Note: the PDK is modified. The flow below ran on IHP SG13G2 with a modified .lib file, in which the cells' delays, pin capacitances and power were randomly rescaled. The results are therefore not those of the original IHP SG13G2. The other PDK files (.lef, .gds, wire RC) are unchanged.

[config.mk]
export PLATFORM = ihp-sg13g2
export DESIGN_NAME = pipelined_adder
export DESIGN_NICKNAME = d
export VERILOG_FILES = /design/src/rtl/pipelined_adder_pkg.sv /design/src/rtl/pipelined_adder_chunk.sv /design/src/rtl/pipelined_adder.sv
export SDC_FILE = /design/constraint.sdc
export NUM_CORES = 1
export LEC_CHECK = 0
export BUFFER_PORTS_ARGS = -buffer_cell sg13g2_buf_2
export CAP_MARGIN = 20
export CORE_ASPECT_RATIO = 1.75
export CORE_MARGIN = 20
export CORE_UTILIZATION = 40
export CTS_BUF_LIST = sg13g2_buf_16
export DETAILED_ROUTE_END_ITERATION = 8
export GPL_ROUTABILITY_DRIVEN = 0
export LIB_FILES = /design/modified/sg13g2_stdcell_typ_1p20V_25C.lib
export PLACE_DENSITY = 0.7
export SLEW_MARGIN = 20
export SYNTH_ARGS = -nofsm -noshare
export SYNTH_HDL_FRONTEND = slang
export SYNTH_SLANG_ARGS = --single-unit
export TNS_END_PERCENT = 20
[constraint.sdc]
create_clock -name clk -period 1.8 [get_ports clk]
set_input_delay 0.36 -clock clk [delete_from_list [all_inputs] [get_ports clk]]
set_output_delay 0.36 -clock clk [all_outputs]
set_load 0.03 [all_outputs]
[src/rtl/pipelined_adder_pkg.sv]
// Shared constants and configuration check for the pipelined adder/subtractor.
package pipelined_adder_pkg;

    localparam int unsigned DEFAULT_WIDTH  = 32;
    localparam int unsigned DEFAULT_STAGES = 4;

    function automatic bit cfg_ok(input int unsigned width, input int unsigned stages);
        return (stages >= 1) && (stages <= width) && ((width % stages) == 0);
    endfunction

endpackage

[src/rtl/pipelined_adder_chunk.sv]
// Combinational CHUNK-bit ripple-carry slice; also exposes the carry into its top bit.
module adder_chunk #(
    parameter int unsigned CHUNK = 8
) (
    input  logic [CHUNK-1:0] a,
    input  logic [CHUNK-1:0] b,
    input  logic             ci,
    output logic [CHUNK-1:0] s,
    output logic             co,
    output logic             c_msb
);

    logic [CHUNK:0] c;

    always_comb begin
        c    = '0;
        s    = '0;
        c[0] = ci;
        for (int unsigned i = 0; i < CHUNK; i++) begin
            s[i]   = a[i] ^ b[i] ^ c[i];
            c[i+1] = (a[i] & b[i]) | (c[i] & (a[i] ^ b[i]));
        end
    end

    assign co    = c[CHUNK];
    assign c_msb = c[CHUNK-1];

endmodule

[src/rtl/pipelined_adder.sv]
// Pipelined ripple-carry adder/subtractor: one CHUNK-bit slice per stage,
// carry registered between stages, valid/ready on both sides.
module pipelined_adder
    import pipelined_adder_pkg::*;
#(
    parameter  int unsigned WIDTH  = DEFAULT_WIDTH,
    parameter  int unsigned STAGES = DEFAULT_STAGES,
    localparam int unsigned CHUNK  = WIDTH / STAGES
) (
    input  logic             clk,
    input  logic             rst_n,
    input  logic             in_valid,
    output logic             in_ready,
    input  logic [WIDTH-1:0] a,
    input  logic [WIDTH-1:0] b,
    input  logic             cin,
    input  logic             sub,
    output logic             out_valid,
    input  logic             out_ready,
    output logic [WIDTH-1:0] sum,
    output logic             cout,
    output logic             ovf
);

    if (!cfg_ok(WIDTH, STAGES)) begin : g_bad_cfg
        $error("pipelined_adder: WIDTH must be a multiple of STAGES and STAGES in 1..WIDTH");
    end

    // c holds the carry into the next chunk; cm the carry into the current top bit.
    typedef struct packed {
        logic             v;
        logic [WIDTH-1:0] s;
        logic             c;
        logic             cm;
        logic [WIDTH-1:0] a;
        logic [WIDTH-1:0] b;
    } stage_t;

    stage_t              st_q [STAGES];
    logic [STAGES-1:0]   vld;
    logic [STAGES:0]     rdy;

    always_comb begin
        rdy         = '0;
        rdy[STAGES] = out_ready;
        for (int unsigned i = STAGES; i > 0; i--) begin
            rdy[i-1] = !vld[i-1] || rdy[i];
        end
    end

    for (genvar k = 0; k < STAGES; k++) begin : g_stage
        stage_t           src;
        stage_t           stg_d;
        stage_t           stg_q;
        logic [CHUNK-1:0] ch_s;
        logic             ch_co;
        logic             ch_cm;

        // Stage 0 sees the raw operands; its carry field doubles as the effective carry-in.
        if (k == 0) begin : g_head
            always_comb begin
                src    = '0;
                src.v  = in_valid;
                src.c  = sub | cin;
                src.a  = a;
                src.b  = b ^ {WIDTH{sub}};
            end
        end else begin : g_body
            assign src = st_q[k-1];
        end

        adder_chunk #(.CHUNK(CHUNK)) u_chunk (
            .a     (src.a[k*CHUNK +: CHUNK]),
            .b     (src.b[k*CHUNK +: CHUNK]),
            .ci    (src.c),
            .s     (ch_s),
            .co    (ch_co),
            .c_msb (ch_cm)
        );

        always_comb begin
            stg_d                     = src;
            stg_d.s[k*CHUNK +: CHUNK] = ch_s;
            stg_d.a[k*CHUNK +: CHUNK] = '0;
            stg_d.b[k*CHUNK +: CHUNK] = '0;
            stg_d.c                   = ch_co;
            stg_d.cm                  = ch_cm;
        end

        always_ff @(posedge clk or negedge rst_n) begin
            if (!rst_n) begin
                stg_q <= '0;
            end else if (rdy[k]) begin
                if (src.v) begin
                    stg_q <= stg_d;
                end else begin
                    stg_q.v <= 1'b0;
                end
            end
        end

        assign st_q[k] = stg_q;
        assign vld[k]  = stg_q.v;
    end

    assign in_ready  = rdy[0];
    assign out_valid = vld[STAGES-1];
    assign sum       = st_q[STAGES-1].s;
    assign cout      = st_q[STAGES-1].c;
    assign ovf       = st_q[STAGES-1].c ^ st_q[STAGES-1].cm;

endmodule

[ihp-sg13g2_excerpts/config.mk]
# Some lines of ihp-sg13g2/config.mk
# The design's config.mk overrides what is set with ?=.
export DONT_USE_CELLS += \
sg13g2_lgcp_1 \
sg13g2_sighold \
sg13g2_slgcp_1 \
sg13g2_dfrbp_2
export MIN_ROUTING_LAYER    ?= Metal2
export MAX_ROUTING_LAYER    ?= Metal5
[ihp-sg13g2_excerpts/tech.lef]
# Some lines of ihp-sg13g2/lef/sg13g2_tech.lef
LAYER Metal2
  TYPE ROUTING ;
  DIRECTION VERTICAL ;
  PITCH 0.48 ;
  WIDTH 0.20 ;
END Metal2
LAYER Metal3
  TYPE ROUTING ;
  DIRECTION HORIZONTAL ;
  PITCH 0.42 ;
  WIDTH 0.20 ;
END Metal3
LAYER Metal4
  TYPE ROUTING ;
  DIRECTION VERTICAL ;
  PITCH 0.48 ;
  WIDTH 0.20 ;
END Metal4
LAYER Metal5
  TYPE ROUTING ;
  DIRECTION HORIZONTAL ;
  PITCH 0.42 ;
  WIDTH 0.20 ;
END Metal5
# Some lines of ihp-sg13g2/lef/sg13g2_stdcell.lef
SITE CoreSite
  CLASS CORE ;
  SIZE 0.48 BY 3.78 ;
END CoreSite
[ihp-sg13g2_excerpts/setRC.tcl]
# Some lines of ihp-sg13g2/setRC.tcl
# kohm/um and pF/um, for estimates until the routed wires are extracted.
set_layer_rc -layer Metal2 -resistance 2.53519E-03 -capacitance 1.69121E-04
set_layer_rc -layer Metal3 -resistance 1.54329E-03 -capacitance 1.82832E-04
set_layer_rc -layer Metal4 -resistance 6.31424E-04 -capacitance 1.66454E-04
set_layer_rc -layer Metal5 -resistance 6.84051E-04 -capacitance 8.57431E-05
set_wire_rc -signal -resistance 2.07259E-03 -capacitance 1.73072E-04
set_wire_rc -clock -resistance 2.48603E-03 -capacitance 1.44812E-04
[ihp-sg13g2_excerpts/modified/cells.lib]
/* modified .lib (not the original values) */
/* Excerpt of the modified library that the flow read. It holds, for a selection of cell families,
   the type with the most total area after synthesis. Some cells of the worst setup path after
   layout are included. Some of that path's arcs have their delay table, with only the index points
   near the path's slews and loads. Further tables are examples, with their first few index points
   only. Everything else is left out. */
/* /design/modified/sg13g2_stdcell_typ_1p20V_25C.lib (modified) */
library (sg13g2_stdcell_typ_1p20V_25C) {
  delay_model : table_lookup;
  capacitive_load_unit (1,pf);
  leakage_power_unit : "1pW";
  time_unit : "1ns";
  voltage_unit : "1V";
  nom_voltage : 1.2;
  power_lut_template (POWER_7x7ds1) {
    variable_1 : input_transition_time;
    variable_2 : total_output_net_capacitance;
  }
  lu_table_template (TIMING_DELAY_7x7ds1) {
    variable_1 : input_net_transition;
    variable_2 : total_output_net_capacitance;
  }
  power_lut_template (passive_POWER_7x1ds1) {
    variable_1 : input_transition_time;
  }
  cell (sg13g2_a221oi_1) {
    area : 14.5152;
    cell_leakage_power : 105.764;
    pin (Y) {
      direction : "output";
      function : "!((A1*A2)+(B1*B2)+C1)";
      timing () {
        related_pin : "A1";
        timing_sense : negative_unate;
        timing_type : combinational;
        cell_rise (TIMING_DELAY_7x7ds1) {
          index_1 ("0.0186, 0.0966, 0.174");
          index_2 ("0.001, 0.0234");
          values ( \
            "0.133487, 0.384188", \
            "0.168921, 0.42225", \
            "0.193514, 0.450941" \
          );
        }
      }
    }
    pin (A1) {
      direction : "input";
      capacitance : 0.00284789;
      rise_capacitance : 0.0028236;
      fall_capacitance : 0.00287218;
    }
    pin (A2) {
      direction : "input";
      capacitance : 0.00288237;
      rise_capacitance : 0.00292873;
      fall_capacitance : 0.00283602;
    }
    pin (B1) {
      direction : "input";
      capacitance : 0.00280755;
      rise_capacitance : 0.00279956;
      fall_capacitance : 0.00281554;
    }
    pin (B2) {
      direction : "input";
      capacitance : 0.00289977;
      rise_capacitance : 0.00296184;
      fall_capacitance : 0.0028377;
    }
    pin (C1) {
      direction : "input";
      capacitance : 0.00274166;
      rise_capacitance : 0.00281604;
      fall_capacitance : 0.00266729;
    }
  }
  cell (sg13g2_and2_1) {
    area : 9.072;
    cell_leakage_power : 122.473;
    pin (X) {
      direction : "output";
      function : "(A*B)";
      timing () {
        related_pin : "A";
        timing_sense : positive_unate;
        timing_type : combinational;
        cell_rise (TIMING_DELAY_7x7ds1) {
          index_1 ("0.0186, 0.0966");
          index_2 ("0.001, 0.0234, 0.039");
          values ( \
            "0.0550269, 0.112118, 0.148392", \
            "0.0817444, 0.139643, 0.175854" \
          );
        }
      }
    }
    pin (A) {
      direction : "input";
      capacitance : 0.00249171;
      rise_capacitance : 0.00249348;
      fall_capacitance : 0.00248993;
    }
    pin (B) {
      direction : "input";
      capacitance : 0.0024854;
      rise_capacitance : 0.00253771;
      fall_capacitance : 0.00243309;
    }
  }
  cell (sg13g2_buf_1) {
    area : 7.2576;
    cell_leakage_power : 73.9124;
    pin (X) {
      direction : "output";
      function : "A";
    }
    pin (A) {
      direction : "input";
      capacitance : 0.00212759;
      rise_capacitance : 0.00215517;
      fall_capacitance : 0.00210001;
    }
  }
  cell (sg13g2_buf_2) {
    area : 9.072;
    pin (X) {
      direction : "output";
      function : "A";
      timing () {
        related_pin : "A";
        timing_sense : positive_unate;
        timing_type : combinational;
        cell_fall (TIMING_DELAY_7x7ds1) {
          index_1 ("0.0186, 0.0966, 0.174");
          index_2 ("0.001, 0.0468, 0.078");
          values ( \
            "0.0872982, 0.175272, 0.22552", \
            "0.13918, 0.229013, 0.279382", \
            "0.17329, 0.265847, 0.316435" \
          );
        }
      }
    }
    pin (A) {
      direction : "input";
      capacitance : 0.0024621;
      rise_capacitance : 0.00250322;
      fall_capacitance : 0.00242099;
    }
  }
  cell (sg13g2_dfrbpq_1) {
    area : 48.9888;
    cell_leakage_power : 423.728;
    pin (Q) {
      direction : "output";
      function : "IQ";
      timing () {
        related_pin : "CLK";
        timing_sense : non_unate;
        timing_type : rising_edge;
        cell_rise (TIMING_DELAY_7x7ds1) {
          index_1 ("0.0186, 0.0966");
          index_2 ("0.001, 0.0234");
          values ( \
            "0.132865, 0.188323", \
            "0.164801, 0.220747" \
          );
        }
      }
    }
    pin (CLK) {
      direction : "input";
      capacitance : 0.00218805;
      rise_capacitance : 0.00234579;
      fall_capacitance : 0.00200402;
      internal_power () {
        rise_power (passive_POWER_7x1ds1) {
          index_1 ("0.0186, 0.0966");
          values ( \
            "0.0106049, 0.0102341" \
          );
        }
      }
    }
    pin (D) {
      direction : "input";
      capacitance : 0.0011215;
      rise_capacitance : 0.00111353;
      fall_capacitance : 0.00112948;
    }
    pin (RESET_B) {
      direction : "input";
      capacitance : 0.00401846;
      rise_capacitance : 0.00402631;
      fall_capacitance : 0.00401192;
    }
    ff (IQ,IQN) {
      clear : "RESET_B'";
      clocked_on : "CLK";
      next_state : "D";
    }
  }
  cell (sg13g2_inv_1) {
    area : 5.4432;
    cell_leakage_power : 35.2818;
    pin (Y) {
      direction : "output";
      function : "!(A)";
      timing () {
        related_pin : "A";
        timing_sense : negative_unate;
        timing_type : combinational;
        cell_rise (TIMING_DELAY_7x7ds1) {
          index_1 ("0.0186, 0.0966");
          index_2 ("0.001, 0.0234, 0.039");
          values ( \
            "0.0193308, 0.0798031, 0.120449", \
            "0.0374434, 0.119736, 0.162001" \
          );
        }
      }
    }
    pin (A) {
      direction : "input";
      capacitance : 0.00237998;
      rise_capacitance : 0.00242294;
      fall_capacitance : 0.00233704;
    }
  }
  cell (sg13g2_mux2_1) {
    area : 18.144;
    cell_leakage_power : 184.754;
    pin (X) {
      direction : "output";
      function : "(!S*A0)+(S*A1)";
      timing () {
        related_pin : "A0";
        timing_sense : positive_unate;
        timing_type : combinational;
        cell_rise (TIMING_DELAY_7x7ds1) {
          index_1 ("0.0186, 0.0966, 0.174");
          index_2 ("0.001, 0.0234, 0.039");
          values ( \
            "0.0637652, 0.120764, 0.156591", \
            "0.0924288, 0.149696, 0.185601", \
            "0.111934, 0.169922, 0.205943" \
          );
        }
      }
      internal_power () {
        related_pin : "S";
        rise_power (POWER_7x7ds1) {
          index_1 ("0.0186, 0.0966");
          index_2 ("0.001, 0.0234");
          values ( \
            "0.00544606, 0.00567442", \
            "0.00539126, 0.00560804" \
          );
        }
      }
    }
    pin (A0) {
      direction : "input";
      capacitance : 0.00219663;
      rise_capacitance : 0.00223018;
      fall_capacitance : 0.00216308;
    }
    pin (A1) {
      direction : "input";
      capacitance : 0.00227884;
      rise_capacitance : 0.00231225;
      fall_capacitance : 0.00224543;
    }
    pin (S) {
      direction : "input";
      capacitance : 0.00398974;
      rise_capacitance : 0.00402631;
      fall_capacitance : 0.00395318;
    }
  }
  cell (sg13g2_nand2_1) {
    area : 7.2576;
    cell_leakage_power : 65.8089;
    pin (Y) {
      direction : "output";
      function : "!(A*B)";
    }
    pin (A) {
      direction : "input";
      capacitance : 0.00268391;
      rise_capacitance : 0.00272271;
      fall_capacitance : 0.00264512;
    }
    pin (B) {
      direction : "input";
      capacitance : 0.00276965;
      rise_capacitance : 0.00287931;
      fall_capacitance : 0.00265999;
    }
  }
  cell (sg13g2_nand4_1) {
    area : 10.8864;
    pin (Y) {
      direction : "output";
      function : "!(A*B*C*D)";
      timing () {
        related_pin : "A";
        timing_sense : negative_unate;
        timing_type : combinational;
        cell_fall (TIMING_DELAY_7x7ds1) {
          index_1 ("0.0186, 0.0966");
          index_2 ("0.001, 0.0234");
          values ( \
            "0.0674278, 0.278728", \
            "0.0982749, 0.318011" \
          );
        }
      }
    }
    pin (A) {
      direction : "input";
      capacitance : 0.00267006;
      rise_capacitance : 0.0026993;
      fall_capacitance : 0.00264081;
    }
    pin (B) {
      direction : "input";
      capacitance : 0.00279962;
      rise_capacitance : 0.00288949;
      fall_capacitance : 0.00270973;
    }
    pin (C) {
      direction : "input";
      capacitance : 0.00281704;
      rise_capacitance : 0.00291873;
      fall_capacitance : 0.00271534;
    }
    pin (D) {
      direction : "input";
      capacitance : 0.00278939;
      rise_capacitance : 0.00290278;
      fall_capacitance : 0.002676;
    }
  }
  cell (sg13g2_nor2_1) {
    area : 7.2576;
    cell_leakage_power : 51.4126;
    pin (Y) {
      direction : "output";
      function : "!(A+B)";
    }
    pin (A) {
      direction : "input";
      capacitance : 0.00243254;
      rise_capacitance : 0.00240974;
      fall_capacitance : 0.00245534;
    }
    pin (B) {
      direction : "input";
      capacitance : 0.00233525;
      rise_capacitance : 0.00239422;
      fall_capacitance : 0.00227627;
    }
  }
  cell (sg13g2_nor2b_2) {
    area : 12.7008;
    pin (Y) {
      direction : "output";
      function : "!(A+!B_N)";
      timing () {
        related_pin : "B_N";
        timing_sense : positive_unate;
        timing_type : combinational;
        cell_rise (TIMING_DELAY_7x7ds1) {
          index_1 ("0.0186, 0.0966");
          index_2 ("0.001, 0.0468");
          values ( \
            "0.0950543, 0.258918", \
            "0.141067, 0.305074" \
          );
        }
      }
    }
    pin (A) {
      direction : "input";
      capacitance : 0.00453732;
      rise_capacitance : 0.00466238;
      fall_capacitance : 0.00441226;
    }
    pin (B_N) {
      direction : "input";
      capacitance : 0.00214438;
      rise_capacitance : 0.00218002;
      fall_capacitance : 0.00210874;
    }
  }
  cell (sg13g2_o21ai_1) {
    area : 9.072;
    cell_leakage_power : 65.8528;
    pin (Y) {
      direction : "output";
      function : "!((A1+A2)*B1)";
      timing () {
        related_pin : "A1";
        timing_sense : negative_unate;
        timing_type : combinational;
        cell_rise (TIMING_DELAY_7x7ds1) {
          index_1 ("0.0186, 0.0966");
          index_2 ("0.001, 0.0234");
          values ( \
            "0.0835519, 0.279534", \
            "0.119185, 0.32004" \
          );
        }
      }
    }
    pin (A1) {
      direction : "input";
      capacitance : 0.00333783;
      rise_capacitance : 0.00342954;
      fall_capacitance : 0.00324613;
    }
    pin (A2) {
      direction : "input";
      capacitance : 0.00330719;
      rise_capacitance : 0.00349226;
      fall_capacitance : 0.00312212;
    }
    pin (B1) {
      direction : "input";
      capacitance : 0.00317753;
      rise_capacitance : 0.00326662;
      fall_capacitance : 0.00308844;
    }
  }
  cell (sg13g2_or2_1) {
    area : 9.072;
    cell_leakage_power : 70.0859;
    pin (X) {
      direction : "output";
      function : "(A+B)";
      timing () {
        related_pin : "A";
        timing_sense : positive_unate;
        timing_type : combinational;
        cell_rise (TIMING_DELAY_7x7ds1) {
          index_1 ("0.0186, 0.0966");
          index_2 ("0.001, 0.0234, 0.039");
          values ( \
            "0.0479117, 0.10399, 0.140908", \
            "0.0795008, 0.136024, 0.172987" \
          );
        }
      }
    }
    pin (A) {
      direction : "input";
      capacitance : 0.00249344;
      rise_capacitance : 0.00248389;
      fall_capacitance : 0.00250297;
    }
    pin (B) {
      direction : "input";
      capacitance : 0.00232009;
      rise_capacitance : 0.00237245;
      fall_capacitance : 0.00226772;
    }
  }
  cell (sg13g2_xnor2_1) {
    area : 14.5152;
    cell_leakage_power : 95.4358;
    pin (Y) {
      direction : "output";
      function : "!(A^B)";
      timing () {
        related_pin : "A";
        timing_sense : non_unate;
        timing_type : combinational;
        cell_rise (TIMING_DELAY_7x7ds1) {
          index_1 ("0.0186, 0.0966");
          index_2 ("0.001, 0.0234");
          values ( \
            "0.0543961, 0.186415", \
            "0.0819378, 0.218583" \
          );
        }
      }
      internal_power () {
        related_pin : "B";
        rise_power (POWER_7x7ds1) {
          index_1 ("0.0186, 0.0966");
          index_2 ("0.001, 0.0234, 0.039");
          values ( \
            "0.00684101, 0.00681258, 0.00665737", \
            "0.00655102, 0.0066866, 0.00665366" \
          );
        }
      }
    }
    pin (A) {
      direction : "input";
      capacitance : 0.00455365;
      rise_capacitance : 0.00458053;
      fall_capacitance : 0.00452677;
    }
    pin (B) {
      direction : "input";
      capacitance : 0.00412153;
      rise_capacitance : 0.00413878;
      fall_capacitance : 0.00410428;
    }
  }
}
# results with the modified .lib
== Word level (Yosys, flattened, before mapping) ==
Index checks and enable logic that the tools add are counted.
Cells by class
  multiplexer cells: 4
  bitwise operators: 163
  reductions and logical operators: 12
Operators by type and width (count)
  XOR 1 bit: 65
  bitwise AND 1 bit: 64
  bitwise OR 1 bit: 33
  XOR 32 bit: 1
  AND reduction 2 bit: 4
  zero test 1 bit: 4
  logical OR 1 bit: 4
  2-to-1 mux 1 bit: 4
Storage, ports and cells
  flip-flop bits (word level): 185
  bits of input ports: 70
  output and inout bits: 36
  logic and storage cells: 198

== Logic depth before layout (Yosys ltp) ==
  depth in word-level cells: 18
  mapped depth: 8
  gate-level depth less buffers: 7

== By module ==
From an unflattened synthesis, not the netlist that was laid out.
Second synthesis, totals
  cells, all modules: 688
  area total of the unflattened synthesis: 15948.3 um^2
By module, submodules not included
  pipelined_adder: instances 1, cells each 468, area each 13589.9 um^2, seq. area each 9062.9 um^2
  adder_chunk: instances 4, cells each 55, area each 589.6 um^2, seq. area each 0.0 um^2

== Worst setup path after synthesis ==
Ideal clock, no wire load.
  path type: input port to flip-flop
  start: input out_ready
  end: register g_stage[0].stg_q[44] (netlist bit)
  setup time: 99 ps
  data arrival time: 1800 ps
  required time: 1701 ps
  slack: -98 ps
  stages: 7
  path buffers: 3
  cells stage by stage: nor2b_1 nand4_1 and2_1 buf_4 buf_2 buf_1 mux2_1
On the way
  cells in the longest elaborated chain, start to end: 5
RTL lines
  start: declaration: RTL line pipelined_adder.sv:19  | input logic out_ready,
  logical OR 1 bit (4 in series): RTL line pipelined_adder.sv:47  | rdy[i-1] = !vld[i-1] || rdy[i];
  net in_ready: RTL line pipelined_adder.sv:13  | output logic in_ready,
  AND reduction 2 bit (no source line)
  end signal: assignment: RTL line pipelined_adder.sv:95  | stg_q <= stg_d;
  end: declaration: RTL line pipelined_adder.sv:54  | stage_t stg_q;
The timed path passes the listed nets, and every way through them passes these cells.
A chain may end at the register's enable or synchronous reset.

== Final worst setup path ==
  start: register g_stage[3].stg_q (netlist bit out_valid)
  end: output in_ready
On the way
  cells in the longest elaborated chain, start to end: 5
RTL lines (RTL line)
  start: declaration: pipelined_adder.sv:54
  start signal: assignment: pipelined_adder.sv:95
  zero test 1 bit: pipelined_adder.sv:47
  logical OR 1 bit (4 in series): pipelined_adder.sv:47
  end: declaration: pipelined_adder.sv:13
No other way between the ends.

== Use of the excerpt's cells after synthesis ==
Cells by type
  dfrbpq_1: count 185, total area 9062.9 um^2
  mux2_1: count 121, total area 2195.4 um^2
  xnor2_1: count 66, total area 958.0 um^2
  o21ai_1: count 83, total area 753.0 um^2
  nand2_1: count 95, total area 689.5 um^2
  buf_1: count 62, total area 450.0 um^2
  a221oi_1: count 13, total area 188.7 um^2
  nor2_1: count 21, total area 152.4 um^2
  and2_1: count 10, total area 90.7 um^2
  or2_1: count 10, total area 90.7 um^2
  inv_1: count 15, total area 81.6 um^2
  nand4_1: count 4, total area 43.5 um^2
  buf_2: count 3, total area 27.2 um^2
  nor2b_2: count 1, total area 12.7 um^2
  other types (13): count 102, total area 1191.8 um^2
  all cells: count 791, total area 15988.2 um^2

== Cell delays on the worst setup path of the routed design ==
Extracted parasitics: loads include the wires, and delays are computed at the effective capacitance, not at the whole load.
Start of the path
  path type: flip-flop to output port
  clock arrival at the launching flip-flop: 0.4252 ns
Arcs
  dfrbpq_1: timing arc CLK -> Q, transitions rise -> rise, input wire delay 0.0000 ns, slew at the input 0.0291 ns, fanout 2, load capacitance 0.0187 pF, cell delay 0.1808 ns
  nor2b_2: timing arc B_N -> Y, transitions rise -> rise, input wire delay 0.0000 ns, slew at the input 0.0709 ns, fanout 3, load capacitance 0.0098 pF, cell delay 0.1576 ns
  nand4_1: timing arc A -> Y, transitions rise -> fall, input wire delay 0.0001 ns, slew at the input 0.0743 ns, fanout 2, load capacitance 0.0071 pF, cell delay 0.1483 ns
  buf_2: timing arc A -> X, transitions fall -> fall, input wire delay 0.0001 ns, slew at the input 0.1370 ns, fanout 3, load capacitance 0.0096 pF, cell delay 0.1741 ns
  buf_2: timing arc A -> X, transitions fall -> fall, input wire delay 0.0001 ns, slew at the input 0.0450 ns, fanout 1, load capacitance 0.0403 pF, cell delay 0.1799 ns
At the end point
  data arrival time: 1.2674 ns
  required time: 1.4400 ns
  slack: 0.1726 ns

# results with the modified .lib
==> run metrics <==
status=complete, but fails checks; failing checks=fanout limit; CTS max path bufs=3; Setup Skew=approximately 0.0097 ns; commonest cells in the netlist=dfrbpq_1, mux2_1, nand2_1, o21ai_1, xnor2_1; Die Wd=about 190 um; Crit Path Category=reg2out; DR WL Metal4=~470 um; Slew Viols, Final=0; GRT Metal4 Usage=0%; CTS tree=built; Worst path slowest cell=dfrbpq_1; post-CTS sizing=0; Metal2 WL=approximately 16000 um; number of distinct library cells after synthesis=27; synthesized area=roughly 16000 um^2; number of core rows=about 70; simple-gate share of the synthesized area=9.34%; vias per cell=between 5 and 6; Placed Cells=slightly above 900; most numerous cell in the Yosys netlist=dfrbpq_1; Fmax achieved=just over 600 MHz; DR WL Metal3=approximately 9700 um; GRT Total Usage=under 10%; Worst Path Max Fanout=3; minimum clock period=approximately 1.6 ns; critical path capture point type=output port; setup bufs post-CTS=0; Die ar.=between 50000 and 60000 um^2; Hold Path Class=in2reg; yosys warns=1; CTS Sinks=between 150 and 200; largest family of logic cells by synthesized area=multiplexers; number of synthesized register bits=185; Top-Level Pins=roughly 110; Worst path max stage delay=approximately 0.18 ns; endpoints failing hold=0; nets=about 1000; Compound-Gate Fraction of Synth Area=under 10%; Final period util=~90%; number of max-cap violations=0; IO buf count=approximately 110; clock root cell=buf_16; largest net degree at the start of global routing=17; worst relative slew slack=a little over four fifths; Syn Nets=around 860; delay-heaviest family, CP=buffers and inverters; Starting DRT DRC Count=between 200 and 250; cells after synthesis=roughly 790; peak supply drop=between 0.007 and 0.008 V; ys flop type=dfrbpq_1; Leak=1130 nW; CP cell instances=nor2b_2, nand4_1, buf_2, buf_2; Startpoint Class=flip-flop; Metal3 usage=8.18%; via count=between 5000 and 6000; final WL=approximately 26000 um; Final HPWL DP=a little over 20000 um; Initial Util=just over 40%; vias in the first global route=between 5000 and 6000; Cell Count, Final, Fillers Out=a little under 1000; Avg Inst Size Synth=~20 um^2; Hold Slack=0.118 ns; pins over their fanout limit=1; Fillers=between 2000 and 2500; R2R Setup Slk=0.20 ns; RSZ-0062 raised after global routing=false; clock slew at reported path FFs=0.03 ns; actual slew at the worst max-slew pin=~0.38 ns; Die Span Y=304 um; most frequent CP cell=buf_2; Hold Buf Count CTS=0; final setup violation count=0; Worst EP required=around 1.4 ns; mux cell area share after synthesis=between 10% and 20%; first-pass GRT wire length=about 40000 um; tapcell count=0; buffers and inverters on the worst path=2; Metal2 usage=17.8%; antenna cells=0; H-tree depth=5; remaining antenna violation count after routing=0; setup TNS=0 ns; Synth area leaders=dfrbpq_1, mux2_1, xnor2_1; xor and xnor area share after synthesis=8.17%; ratio of cells with drive above 1 in the final layout=between 10% and 20%; Worst EP arrival=between 1 and 1.5 ns; total grt overflow=0; register area share after synthesis=a little under three fifths; number of remaining DRC errors=0; drt first pass iters=4; area leader, netlist=dfrbpq_1; Inserted Clock Buffers=approximately 50; detail-routed net length per standard cell=27.1 um; Clock Latency Late Sink=0.43 ns; core box area=39300 um^2; gr busiest metal=Metal2; initial antenna violation count=0; Synth top area share=a little under three fifths; Area growth syn-to-layout=22.9%; Power Dens Cells=around 700 nW/um^2
## registers in the layout (all words and copies together) (netlist names)
| register | cells |
|---|---|
| g_stage.stg_q | 151 |
| sum | 32 |
| out_valid | 1 |
| cout | 1 |
## stage by stage
| step | worst slack [ns] | area (um^2) | power, mW | util, % |
|---|---|---|---|---|
| floorplan | -0.0245 | 16000 | 9.34 | - |
| global placement | -0.0159 | 17400 | 10.1 | 44.2 |
| detailed placement | -0.0464 | 17400 | 10.2 | 44.2 |
| CTS | 0.0600 | 19600 | 14.0 | 50.0 |
| global route | 0.0490 | 19700 | 14.5 | 50.0 |
| finish | 0.173 | 19700 | 13.8 | 50.0 |
## where the power goes
part	switching, mW	internal (mW)
Combinational	1.38	1.06
Clock	1.36	2.41
Sequential	0.548	7.08
## final cells by class
cell class | instances | area [um^2] | share of cell area [%]
clock buffer | 49 | 2220 | 11.3
clock inverter | 7 | 38.1 | 0.194
inverter | 15 | 81.6 | 0.415
multi-input combinational | 520 | 6250 | 31.8
sequential | 185 | 9060 | 46.1
timing repair buffer | 198 | 2000 | 10.2
## cells in the final DEF, fill, tap and decap left out, types with 21 or more instances in the layout
cell type,n
buf_1,62
nor2_1,21
buf_2,116
mux2_1,121
inv_1,22
nand2_1,95
buf_16,50
xnor2_1,66
o21ai_1,83
xor2_1,24
dfrbpq_1,185
## logic make-up (layout without fill, tap and decap cells)
logic type,after synthesis,count (layout)
compound gates,125,125
xor+xnor,90,90
buf+inv,86,269
flops,185,185
mux,121,121
simple gates,184,184
## path summary, 6_finish.rpt
kind | endpoint | cells after the start | from
hold / removal | g_stage[0].stg_q[59]$_DFFE_PN0P_ | 2 | a[27]
hold reg to reg | g_stage[2].stg_q[77]$_DFFE_PN0P_ | 1 | g_stage[1].stg_q[77]$_DFFE_PN0P_
max in group asynchronous | g_stage[2].stg_q[80]$_DFFE_PN0P_ | 3 | rst_n
setup reg to reg | sum[31]$_DFFE_PN0P_ | 7 | g_stage[2].stg_q[24]$_DFFE_PN0P_
setup / recovery | in_ready | 4 | out_valid$_DFFE_PN0P_
min in group asynchronous | g_stage[2].stg_q[27]$_DFFE_PN0P_ | 2 | rst_n
## routing by layer
metal	share of wire, %	up-vias
Metal3	37	53
Metal1	-	3197
Metal4	1.8	0
Metal2	62	2527
Metal5	0	-
(Power assumes the default switching activity.)
